$ cat config.mk
export PLATFORM = asap7
export DESIGN_NAME = sodor5_dmem_arbiter
export DESIGN_NICKNAME = d
export VERILOG_FILES = /design/src/rtl/sodor5_dmem_pkg.sv /design/src/rtl/sodor5_rr_pick2.sv /design/src/rtl/sodor5_dmem_arbiter.sv
export SDC_FILE = /design/constraint.sdc
export NUM_CORES = 1
export LEC_CHECK = 0
export ABC_AREA = 1
export ABC_CLOCK_PERIOD_IN_PS = 250
export CAP_MARGIN = 25
export CORE_MARGIN = 1.2
export CORE_UTILIZATION = 49
export CORNER = TC
export CTS_BUF_LIST = BUFx4_ASAP7_75t_R BUFx8_ASAP7_75t_R
export DETAILED_ROUTE_END_ITERATION = 10
export DONT_BUFFER_PORTS = 1
export GPL_TIMING_DRIVEN = 0
export PLACE_DENSITY_LB_ADDON = 0.15
export SYNTH_ARGS = -nofsm -noshare
export SYNTH_HDL_FRONTEND = slang
export SYNTH_SLANG_ARGS = --single-unit
$ cat constraint.sdc
# times in ps, capacitances in fF
create_clock -name clk_i -period 250 [get_ports clk_i]
set_clock_uncertainty 20 [all_clocks]
set_input_delay 25 -clock clk_i [delete_from_list [all_inputs] [get_ports clk_i]]
set_output_delay 25 -clock clk_i [all_outputs]
set_load 5 [all_outputs]
$ cat src/rtl/sodor5_dmem_pkg.sv
// Shared types for the sodor5 data-memory arbiter.
// Request bundle, arbiter states and port indices.
package sodor5_dmem_pkg;

    localparam int NUM_WORDS  = 16;
    localparam int AW         = $clog2(NUM_WORDS);
    localparam int PORT_CORE  = 0;
    localparam int PORT_BDOOR = 1;

    typedef struct packed {
        logic [31:0] addr;
        logic        wr;
        logic [31:0] wdata;
        logic [3:0]  wmask;
    } dmem_req_t;

    typedef enum logic [1:0] {
        IDLE,
        ISSUE,
        RESP
    } arb_state_e;

endpackage

$ cat src/rtl/sodor5_rr_pick2.sv
// Two-way round-robin picker.
// On a tie the port that did not win last time is granted.
module sodor5_rr_pick2 (
    input  logic [1:0] valid_i,
    input  logic       last_grant_i,
    output logic [1:0] gnt_o
);

    always_comb begin
        gnt_o = 2'b00;
        unique case (valid_i)
            2'b01:   gnt_o = 2'b01;
            2'b10:   gnt_o = 2'b10;
            2'b11:   gnt_o = last_grant_i ? 2'b01 : 2'b10;
            default: gnt_o = 2'b00;
        endcase
    end

endmodule

$ cat src/rtl/sodor5_dmem_arbiter.sv
// Shares one single-ported data memory between the core and the backdoor.
// One transaction in flight: IDLE accepts, ISSUE drives memory, RESP pulses.
module sodor5_dmem_arbiter
    import sodor5_dmem_pkg::*;
#(
    parameter int NUM_WORDS = 16,
    parameter int AW        = $clog2(NUM_WORDS)
) (
    input  logic            clk_i,
    input  logic            reset_n_i,
    input  logic [1:0]      req_valid_i,
    output logic [1:0]      req_ready_o,
    input  logic [1:0][31:0] req_addr_i,
    input  logic [1:0]      req_wr_i,
    input  logic [1:0][31:0] req_wdata_i,
    input  logic [1:0][3:0] req_wmask_i,
    output logic [1:0]      resp_valid_o,
    output logic [31:0]     resp_data_o,
    output logic            resp_err_o,
    output logic            mem_en_o,
    output logic            mem_we_o,
    output logic [AW-1:0]   mem_addr_o,
    output logic [31:0]     mem_wdata_o,
    output logic [3:0]      mem_wmask_o,
    input  logic [31:0]     mem_rdata_i
);

    arb_state_e  state_q, state_d;
    logic        last_grant_q, last_grant_d;
    logic        owner_q, owner_d;
    logic        wr_q, wr_d;
    logic        err_q, err_d;
    logic        mem_en_q, mem_en_d;
    logic        mem_we_q, mem_we_d;
    logic [AW-1:0] mem_addr_q, mem_addr_d;
    logic [31:0] mem_wdata_q, mem_wdata_d;
    logic [3:0]  mem_wmask_q, mem_wmask_d;

    logic [1:0]  gnt;
    logic        sel;
    logic        in_rng;
    dmem_req_t   sel_req;

    sodor5_rr_pick2 u_pick (
        .valid_i      (req_valid_i),
        .last_grant_i (last_grant_q),
        .gnt_o        (gnt)
    );

    assign sel           = gnt[PORT_BDOOR];
    assign sel_req.addr  = req_addr_i[sel];
    assign sel_req.wr    = req_wr_i[sel];
    assign sel_req.wdata = req_wdata_i[sel];
    assign sel_req.wmask = req_wmask_i[sel];
    assign in_rng        = sel_req.addr[31:2] < 30'(NUM_WORDS);

    // Memory-side fields are registered at accept so they are stable in ISSUE.
    always_comb begin
        state_d      = state_q;
        last_grant_d = last_grant_q;
        owner_d      = owner_q;
        wr_d         = wr_q;
        err_d        = err_q;
        mem_en_d     = 1'b0;
        mem_we_d     = 1'b0;
        mem_addr_d   = mem_addr_q;
        mem_wdata_d  = mem_wdata_q;
        mem_wmask_d  = mem_wmask_q;
        req_ready_o  = 2'b00;
        resp_valid_o = 2'b00;
        resp_data_o  = 32'h0;
        resp_err_o   = 1'b0;
        unique case (state_q)
            IDLE: begin
                req_ready_o = gnt;
                if (|req_valid_i) begin
                    last_grant_d = sel;
                    owner_d      = sel;
                    wr_d         = sel_req.wr;
                    err_d        = !in_rng;
                    mem_en_d     = in_rng;
                    mem_we_d     = in_rng && sel_req.wr;
                    mem_addr_d   = sel_req.addr[AW+1:2];
                    mem_wdata_d  = sel_req.wdata;
                    mem_wmask_d  = sel_req.wmask;
                    state_d      = ISSUE;
                end
            end
            ISSUE: state_d = RESP;
            RESP: begin
                resp_valid_o[owner_q] = 1'b1;
                resp_err_o            = err_q;
                if (!err_q && !wr_q) resp_data_o = mem_rdata_i;
                state_d = IDLE;
            end
            default: state_d = IDLE;
        endcase
    end

    always_ff @(posedge clk_i) begin
        if (!reset_n_i) begin
            state_q      <= IDLE;
            last_grant_q <= 1'b1;
            owner_q      <= 1'b0;
            wr_q         <= 1'b0;
            err_q        <= 1'b0;
            mem_en_q     <= 1'b0;
            mem_we_q     <= 1'b0;
            mem_addr_q   <= '0;
            mem_wdata_q  <= 32'h0;
            mem_wmask_q  <= 4'h0;
        end else begin
            state_q      <= state_d;
            last_grant_q <= last_grant_d;
            owner_q      <= owner_d;
            wr_q         <= wr_d;
            err_q        <= err_d;
            mem_en_q     <= mem_en_d;
            mem_we_q     <= mem_we_d;
            mem_addr_q   <= mem_addr_d;
            mem_wdata_q  <= mem_wdata_d;
            mem_wmask_q  <= mem_wmask_d;
        end
    end

    assign mem_en_o    = mem_en_q;
    assign mem_we_o    = mem_we_q;
    assign mem_addr_o  = mem_addr_q;
    assign mem_wdata_o = mem_wdata_q;
    assign mem_wmask_o = mem_wmask_q;

endmodule

Yosys cells after proc, flatten, opt, wreduce, memory -nomap -nowiden
Index checks and enable logic that the tools add are counted.
W data, S select, Z words.
{"block": "classes", "order_cmp": 4, "eq_ne": 6, "n_mux": 19, "reduce_logical": 10}
{"op": "$mux W32", "n": 6}
{"op": "$lt A30 B5 Y1 const B", "n": 1}
{"op": "$mux W2", "n": 4}
{"op": "$mux W4", "n": 2}
{"op": "$eq A2 B2 Y1 const B", "n": 3}
{"op": "$pmux W2 S3", "n": 1}
{"op": "$eq A2 B1 Y1 const B", "n": 2}
{"op": "$lt A1 B2 Y1 const B", "n": 2}
{"op": "$mux W1", "n": 4}
{"op": "$pmux W2 S2", "n": 1}
{"op": "$logic_and A1 B1 Y1", "n": 3}
{"op": "$logic_not A1 Y1", "n": 3}
{"op": "$reduce_and A3 Y1", "n": 1}
{"op": "$logic_not A2 Y1", "n": 1}
{"op": "$ne A2 B2 Y1 const B", "n": 1}
{"op": "$reduce_and A2 Y1", "n": 1}
{"op": "$reduce_or A2 Y1", "n": 1}
{"op": "$demux W1 S1", "n": 1}
{"op": "$ge A1 B1 Y1 const B", "n": 1}
{"block": "word_totals", "ff_bits": 48, "word_cells": 49}

Longest topological paths before layout
Gate-level depths: netlist of the first run.
{"block": "depth", "word_depth": 6, "depth_mapped": 7, "depth_no_buf": 7}

By module
Synthesis of the first run repeated with hierarchy kept, for this count alone.
{"block": "hier_totals", "cells_unflattened": 401, "area_unflattened_um2": 44.498}
{"module": "sodor5_dmem_arbiter", "instances": 1, "cells_each": 396, "area_each_um2": 44.090, "seq_area_each_um2": 13.997}
{"module": "sodor5_rr_pick2", "instances": 1, "cells_each": 5, "area_each_um2": 0.408, "seq_area_each_um2": 0.000}

Worst setup path before layout of the first run
Ideal clock, no wire load.
{"block": "synth_timing", "path_kind": "register to register", "start": "register state_q[0]", "end": "register mem_wdata_q[24] (netlist: mem_wdata_o[24])", "setup_ps": 17.9, "arrival_time_ps": 213.2, "required_ps": 212.1, "setup_slack_ps": -1.2, "stages_incl_launch_ff": 7, "n_path_buf": 1, "synth_period_minus_slack_ps": 251.2, "cell_sequence": "DFFHQNx1 > NAND2x2 > NOR2x2 > INVx3 > BUFx2 > AO22x1 > OA21x2"}
{"block": "synth_via", "elab_chain_cells": 2}
{"item": "start, declared", "line": "sodor5_dmem_arbiter.sv:28", "source": "arb_state_e state_q, state_d;"}
{"item": "start signal, assigned", "line": "sodor5_dmem_arbiter.sv:113", "source": "state_q <= state_d;"}
{"item": "$logic_not A2 Y1", "line": "sodor5_dmem_arbiter.sv:73", "source": "unique case (state_q)"}
{"item": "$reduce_and A2 Y1 (no line)"}
{"item": "end signal, assigned", "line": "sodor5_dmem_arbiter.sv:121", "source": "mem_wdata_q <= mem_wdata_d;"}
{"item": "end, declared", "line": "sodor5_dmem_arbiter.sv:36", "source": "logic [31:0] mem_wdata_q, mem_wdata_d;"}
Every way passes these cells.
A chain may end at the register's enable or synchronous reset.

Worst setup path after layout of the first run
{"block": "layout_timing", "start": "register state_q[0]", "end": "output req_ready_o[1]"}
{"block": "layout_via", "elab_chain_cells": 2}
{"item": "$logic_not A2 Y1", "line": "sodor5_dmem_arbiter.sv:73"}
{"item": "$mux W2", "line": "sodor5_dmem_arbiter.sv:73"}
{"item": "end, declared", "line": "sodor5_dmem_arbiter.sv:12", "source": "output logic [1:0] req_ready_o,"}
Every way passes these cells.

==> impl_metrics.py, run 1 <==
metrics = {
    "logic_synthesis": {
        "seq_area_frac_synth_pct": 33.08,
        "synth_cell_types": 22,
        "synth_nets": 553,
        "synth_area_per_cell_um2": 0.1116,
        "yosys-top-cells-area": "DFFHQNx1, AND3x1, OA21x2",
        "synth.largest_area_cell": "DFFHQNx1",
        "netlist_instances": 379,
        "synth.cell_area_um2": 42.31,
        "synth_warnings": 1,
        "synth_top_area_share_pct": 33.08,
        "ys_ff_latch": 48,
    },
    "worst_setup_path": {
        "worstSetupStartpointType": "flip-flop",
        "setup.worst_path.class": "reg2out",
        "timing.rr.start": "state_q[0]",
        "cp_max_fo": 5,
        "reg2regPathDepth": 9,
        "critical_path_required_ps": 205,
        "r2r_slack_ps": -32,
        "worstPathArrival_ps": 238,
        "r2r_end": "mem_wdata_o[6]",
        "end_kind": "output port",
    },
    "placement": {
        "io_buffers": 0,
        "dp_hpwl_um": 934.5,
        "pre_cts_ws_ps": -25.62,
        "place_inst": 445,
        "gp_congestion": 0.5526,
    },
    "floorplan": {
        "rows": 33,
        "core_um2": 82.27,
        "die_width_um": 11.69,
        "initial_core_util_pct": 51.43,
        "die_area_um2": 136.7,
        "io_pins": 253,
        "die_y_um": 11.69,
    },
    "timing": {
        "setup_violations": 79,
        "fin_tns_setup_ps": -1945,
        "period_minus_slack_ps": 283.2,
        "max_freq_ghz": 3.532,
        "fin_hold_ws_ps": 0.08715,
        "maxSlewHeadroom_pct": 79.82,
        "finalMaxSlewViolations": 0,
        "rsz0062_at_grt": "yes",
        "timing.final.crit_share_pct": 113.3,
        "worstMarginPinSlew_ps": 64.57,
        "layout_setup_ws_ps": -33.16,
        "final-hold-violation-count": 0,
    },
    "layout": {
        "diodes": 0,
        "fillers": 341,
        "layoutNonFillerInstCount": 687,
        "nets": 795,
        "drive_above_1_share_pct": 63.77,
        "syn_to_final_growth_pct": 60.72,
        "fin_util_pct": 82.65,
    },
    "grt": {
        "overflow": 0,
        "grt_max_degree": 15,
        "grt_first_pass_wirelength_um": 1924,
        "grt_pass1_vias": 3724,
        "grt_usage_pct": 11.00,
    },
    "worst_hold_path": {
        "hold_depth": 4,
        "hold_path_class": "in2reg",
        "hp-start": "req_wdata_i[62]",
        "min_to": "mem_wdata_o[30]",
    },
    "clocking": {
        "clock_latency_ps": 57,
        "clk_path_buf_depth": 2,
        "htree_levels": 2,
        "clock_sinks": 48,
        "clk_pin_slew_worst_paths_ps": 29,
        "cts_buffers": 5,
        "cts_root_buf": "BUFx4",
        "cts_tree": "done",
    },
    "power": {
        "power_density_nw_per_um2": 10430,
        "irDropWorstVdd_v": 0.003903,
        "leakage_nw": 63.12,
    },
    "routing": {
        "drt-total-wl_um": 1610,
        "first_pass_iters": 4,
        "final_antenna_net_count": 0,
        "wl_per_cell_um": 2.344,
        "vias": 4553,
        "vias_per_cell": 6.627,
        "drt_iter0_drc": 72,
        "drc": 0,
    },
    "flow_run": {
        "maxCapViolCount": 0,
    },
    "status": {
        "outcome": "complete, but fails checks",
        "violations": "negative setup slack",
    },
}
[routing by layer]
metal	global-route usage (%)	vias up	wire length, um
M7	0	-	0
M6	0	2	0
M5	5.643	2	141
M4	6.349	117	268
M3	19.58	486	711
M2	22.94	2220	487
M1	-	1726	-
[metrics by stage]
step,cell area [um^2],total power [mW]
3_3_place_gp,44.24,0.4794
2_1_floorplan,42.31,0.4629
6_report,68.00,0.7091
3_5_place_dp,44.24,0.4804
4_1_cts,57.24,0.6408
5_1_grt,68.00,0.7270
[cell usage in the layout, fill, tap and decap left out, drive strengths merged]
cell type	n
OA21	39
DFFHQN	48
OR3	1
AOI22	1
AOI21	5
BUF	266
NAND2	19
OR2	2
OAI21	2
AO22	19
AND3	55
NOR2	40
OAI22	1
AND2	24
INV	56
AO21	43
[how the worst max path moves through the flow]
stage,to,depth (start not counted),slack (ps),startpoint
after CTS,resp_data_o[5],4,-34,state_q[0]
after detailed placement,mem_wdata_o[25],6,-26,state_q[1]
after floorplan,mem_wdata_o[24],6,0.7,state_q[1]
after global placement,mem_wdata_o[29],6,-25,state_q[1]
after global routing,resp_data_o[21],4,-40,state_q[0]
final,req_ready_o[1],5,-33,state_q[0]
[cell type report]
cell class                      count  area (um^2)  share of cell area, %
Tap cell                           66        1.925                  2.830
Clock buffer                        5       0.5103                 0.7504
Timing Repair Buffer              235        18.65                  27.42
Inverter                           53        2.420                  3.559
Multi-Input combinational cell    251        27.08                  39.82
Timing Repair inverter              1       0.1166                 0.1715
Sequential cell                    48        14.03                  20.63
Clock inverter                      2       0.1458                 0.2144
Buffer                             26        3.135                  4.610
[critical path, cell delays in order, from the launching register on]
cell and delay, ps:
DFFHQNx2 74, BUFx6f 26, NAND2x2 17, BUFx6f 21, NOR2x2 13, BUFx6f 25
[cells by family (layout without fill, tap and decap cells)]
family,after synthesis,in the layout,share of synthesized area [%]
AND/OR/NAND/NOR,141,141,29.57
AO/OA/AOI/OAI,110,110,26.81
buffers and inverters,80,322,10.54
flip-flops,48,48,33.08
[power by group]
| group | leakage (nW) | switching, mW | internal (mW) |
|---|---|---|---|
| Combinational | 51.4 | 0.163 | 0.164 |
| Clock | 0.750 | 0.0745 | 0.0399 |
| Sequential | 10.9 | 0.00851 | 0.258 |
| Total | 63.1 | 0.246 | 0.463 |
[cells in the mapped netlist]
library cell  count
AND3x1           55
BUFx3             2
AND2x2           24
INVx1            52
OR2x2             2
BUFx4f            1
OAI22x1           1
NAND2x2           1
AO22x1           19
OA21x2           39
NAND2x1          18
AOI22x1           1
NOR2x1           38
AO21x1           43
AOI21x1           5
BUFx2            23
DFFHQNx1         48
OAI21x1           2
OR3x1             1
NOR2x2            2
BUFx6f            1
INVx3             1
[sequential cells by signal (all words and copies together), names as in the netlist]
signal and cells:
err_q 1, last_grant_q 1, mem_addr_o 4, mem_en_o 1, mem_wdata_o 32, mem_we_o 1, mem_wmask_o 4, owner_q 1
state_q 2, wr_q 1
[repair_timing]
item | CTS | global route
hold buffers | 101 | 108
cloned | 3 | 6
hold endpoints to repair | 45 | 40
resized for setup | 98 | 53
endpoints found under the setup margin | 75 | 80
pin swaps | 25 | 22
setup buffers | 11 | 8
Note: power is estimated with default switching activity, not from simulation.
==> run 2, diff against run 1 <==
Settings changed: CORE_UTILIZATION 49 to 45.
==> impl_metrics.py, run 2 (synthesized netlist as in run 1, its figures left out) <==
metrics = {
    "routing": {
        "final_antenna_net_count": 0,
        "first_pass_iters": 4,
        "vias": 4569,
        "drt_iter0_drc": 61,
        "wl_per_cell_um": 2.249,
        "drc": 0,
        "drt-total-wl_um": 1579,
        "vias_per_cell": 6.509,
    },
    "layout": {
        "seq_area_um2": 14.00,
        "multi_input_area_um2": 28.27,
        "mostFrequentLayoutCells": "BUFx2, INVx1, DFFHQNx1, AO21x1, OA21x2",
        "fillers": 387,
        "drive_above_1_share_pct": 64.40,
        "nets": 805,
        "syn_to_final_growth_pct": 64.75,
        "layoutNonFillerInstCount": 702,
        "fin_area_um2": 69.71,
        "largest_reg_flops": 32,
        "fin_util_pct": 76.74,
        "layout_commonest_cell": "BUFx2",
        "diodes": 0,
    },
    "power": {
        "power.switching_uw": 247.4,
        "power_frac_comb_pct": 44.5,
        "sw_frac_of_total_pct": 34.45,
        "internal_power_uw": 470.7,
        "irDropWorstVdd_v": 0.003831,
        "leakage_nw": 65.42,
        "power_frac_clock_pct": 18.4,
        "p_seq_share_pct": 37.0,
        "totalPowerFinal_uw": 718.2,
        "power_density_nw_per_um2": 10300,
    },
    "timing": {
        "max_freq_ghz": 3.630,
        "period_minus_slack_ps": 275.5,
        "final-hold-violation-count": 5,
        "finalMaxSlewViolations": 0,
        "timing.final.crit_share_pct": 110.2,
        "worstMarginPinSlew_ps": 64.52,
        "maxSlewHeadroom_pct": 79.84,
        "fin_tns_setup_ps": -1166,
        "rsz0062_at_grt": "yes",
        "layout_setup_ws_ps": -25.49,
        "fin_hold_ws_ps": -7.435,
        "setup_violations": 80,
    },
    "worst_setup_path": {
        "worstPathArrival_ps": 230,
        "setup.worst_path.class": "reg2out",
        "critical_path_required_ps": 205,
        "cp_max_fo": 5,
        "worstSetupStartpointType": "flip-flop",
        "r2r_slack_ps": -22,
        "end_kind": "output port",
    },
    "floorplan": {
        "initial_core_util_pct": 46.58,
        "core_um2": 90.83,
        "die_y_um": 12.10,
        "io_pins": 253,
        "die_area_um2": 146.3,
        "die_width_um": 12.10,
        "rows": 35,
    },
    "clocking": {
        "clk_pin_slew_worst_paths_ps": 30,
        "cts_root_buf": "BUFx4",
        "clock_sinks": 48,
        "clk_path_buf_depth": 2,
        "cts_tree": "done",
        "cts_buffers": 5,
        "clock_latency_ps": 58,
        "htree_levels": 2,
    },
    "placement": {
        "io_buffers": 0,
        "place_inst": 449,
        "dp_hpwl_um": 956.8,
        "gp_congestion": 0.5717,
        "pre_cts_ws_ps": -26.72,
        "place_area_um2": 44.35,
    },
    "worst_hold_path": {
        "hold_path_class": "in2reg",
    },
    "status": {
        "violations": "negative hold slack, negative setup slack",
        "outcome": "complete, but fails checks",
    },
    "grt": {
        "grt_usage_pct": 10.30,
        "overflow": 0,
        "grt_pass1_vias": 3828,
        "grt_first_pass_wirelength_um": 1951,
        "grt_max_degree": 16,
    },
    "flow_run": {
        "maxCapViolCount": 0,
    },
}
## run 2: final cells by class
| class | count | area share [%] |
|---|---|---|
| clock buffers | 6 | 0.9831 |
| plain buffers | 26 | 4.309 |
| clock inverters | 2 | 0.2510 |
| flip-flops and latches | 48 | 20.08 |
| inverters | 53 | 3.493 |
| repair buffers | 246 | 27.40 |
| well taps | 70 | 2.928 |
| multi-input cells | 251 | 40.56 |
## run 2: metal layers
metal	part of all wire [%]	vias up	track usage, %	wire length, um
M1	-	1747	-	-
M2	32	2282	20.70	506
M3	43	426	18.35	680
M4	15	112	6.805	242
M5	9.5	2	5.240	150
M6	0	0	0	0
M7	0	-	0	0
## run 2: power by group through the flow
| stage | Sequential (mW) | Combinational, mW | Clock [mW] |
|---|---|---|---|
| 5_1_grt | 0.267 | 0.330 | 0.138 |
| 3_5_place_dp | 0.276 | 0.205 | 0 |
| 6_report | 0.266 | 0.320 | 0.132 |
| 4_1_cts | 0.266 | 0.261 | 0.133 |
| 2_1_floorplan | 0.275 | 0.188 | 0 |
| 3_3_place_gp | 0.276 | 0.204 | 0 |
## run 2: critical path, cell delays in order (launching register included)
cell and delay, ps:
DFFHQNx1 68, BUFx6f 27, NAND2x2 16, NOR2x2 21, NAND2x1 18, INVx2 19
## run 2: final timing paths
path	from	end	cells after the start
min	req_addr_i[30]	err_q	6
max	state_q[1]	req_ready_o[0]	5
min reg2reg	wr_q	wr_q	2
max reg2reg	state_q[1]	mem_wdata_o[27]	8
## run 2: timing repair
| item | 4_1_cts | 5_1_grt |
|---|---|---|
| hold endpoints to repair | 45 | 41 |
| hold buffers | 102 | 118 |
| setup buffers | 12 | 6 |
| gates resized for setup | 96 | 62 |
| gates cloned | 4 | 4 |
| setup endpoints to repair | 76 | 81 |
| pin swaps | 10 | 47 |
==> run 3, diff against run 2 <==
Settings changed: CTS_CLUSTER_DIAMETER set to 8, SKIP_CTS_REPAIR_TIMING set to 1.
==> impl_metrics.py, run 3 (synthesized netlist as in run 1, its figures left out) <==
metrics = {
    "layout": {
        "syn_to_final_growth_pct": 38.35,
        "largest_reg_flops": 32,
        "layout_commonest_cell": "BUFx2",
        "diodes": 0,
        "fin_area_um2": 58.54,
        "nets": 676,
        "mostFrequentLayoutCells": "BUFx2, INVx1, DFFHQNx1, AO21x1, OA21x2",
        "drive_above_1_share_pct": 52.49,
    },
    "timing": {
        "fin_tns_setup_ps": -2012,
        "timing.final.crit_share_pct": 115.0,
        "setup_violations": 78,
        "fin_hold_ws_ps": -34.86,
        "rsz0062_at_grt": "yes",
        "layout_setup_ws_ps": -37.61,
        "maxSlewHeadroom_pct": 80.38,
        "period_minus_slack_ps": 287.6,
        "final-hold-violation-count": 43,
        "finalMaxSlewViolations": 0,
        "max_freq_ghz": 3.477,
        "worstMarginPinSlew_ps": 62.79,
    },
    "worst_setup_path": {
        "worstPathArrival_ps": 243,
        "cp_max_fo": 7,
        "setup.worst_path.class": "reg2out",
        "critical_path_required_ps": 205,
        "end_kind": "output port",
        "reg2regPathDepth": 9,
        "worstSetupStartpointType": "flip-flop",
    },
    "floorplan": {
        "io_pins": 253,
        "die_y_um": 12.10,
        "rows": 35,
        "initial_core_util_pct": 46.58,
        "die_width_um": 12.10,
        "die_area_um2": 146.3,
        "core_um2": 90.83,
    },
    "clocking": {
        "clock_latency_ps": 57,
        "clk_pin_slew_worst_paths_ps": 29,
        "htree_levels": 2,
        "cts_root_buf": "BUFx4",
        "clock_sinks": 48,
        "cts_buffers": 5,
        "cts_tree": "done",
        "clk_path_buf_depth": 2,
    },
    "grt": {
        "grt_usage_pct": 8.653,
        "busiest_layer": "M2",
        "grt_max_degree": 16,
        "grt_first_pass_wirelength_um": 1618,
        "grt_pass1_vias": 3106,
        "use_m3_pct": 14.12,
        "grt_util_m4_pct": 6.455,
        "overflow": 0,
        "grt_util_m2_pct": 16.96,
    },
    "placement": {
        "dp_hpwl_um": 956.8,
        "gp_congestion": 0.5717,
        "io_buffers": 0,
        "place_area_um2": 44.35,
    },
    "routing": {
        "vias_per_cell": 6.644,
        "drt_iter0_drc": 62,
        "drc": 0,
        "final_antenna_net_count": 0,
        "wl_per_cell_um": 2.234,
        "drt-total-wl_um": 1280,
        "first_pass_iters": 3,
        "vias": 3807,
    },
    "power": {
        "irDropWorstVdd_v": 0.003466,
        "power_density_nw_per_um2": 11230,
        "leakage_nw": 52.15,
    },
    "flow_run": {
        "maxCapViolCount": 0,
    },
    "status": {
        "outcome": "complete, but fails checks",
        "violations": "negative hold slack, negative setup slack",
    },
    "worst_hold_path": {
        "hold_path_class": "in2reg",
        "hold_depth": 3,
    },
}
-- run 3: through the flow --
step	std cells	util, %	hold WS [ps]	setup slack, ps	power, mW
CTS	457	49.78	-54.42	-69.46	0.6044
detailed placement	449	48.83	12.15	-26.72	0.4807
global route	573	64.45	-35.83	-44.04	0.6766
finish	573	64.45	-34.86	-37.61	0.6573
global placement	449	48.83	12.00	-26.80	0.4800
floorplan	379	-	11.33	0.7452	0.4629
-- run 3: final cells by class --
cell class / instances / area [um^2]
plain buffers: 27 / 2.581
well taps: 70 / 2.041
clock inverters: 2 / 0.1750
inverters: 53 / 2.377
fillers: 484 / 32.29
repair buffers: 116 / 8.908
clock buffers: 6 / 0.6853
multi-input cells: 251 / 27.75
flip-flops and latches: 48 / 14.03
-- run 3: worst paths after layout --
check	startpoint	slack, ps	to
worst min-delay path	req_wdata_i[22]	-35	mem_wdata_o[22]
worst max-delay path	state_q[0]	-38	req_ready_o[0]
worst min register to register	wr_q	46	wr_q
worst max register to register	state_q[0]	-31	err_q
-- run 3: metal layers --
layer / wire length, um / vias to the layer above
M1: - / 1489
M2: 438 / 1864
M3: 525 / 352
M4: 203 / 100
M5: 112 / 2
M6: 0 / 0
M7: 0 / -
-- run 3: power by group --
part / internal (mW) / switching [mW]
sequential: 0.258 / 0.00825
combinational: 0.118 / 0.142
clock: 0.0537 / 0.0770
total: 0.430 / 0.227
-- run 3: critical path: stages, from the launching register on --
cell and delay, ps:
DFFHQNx2 75, BUFx6f 26, NAND2x2 14, NOR2x2 26
NAND2x1 22, INVx2 20
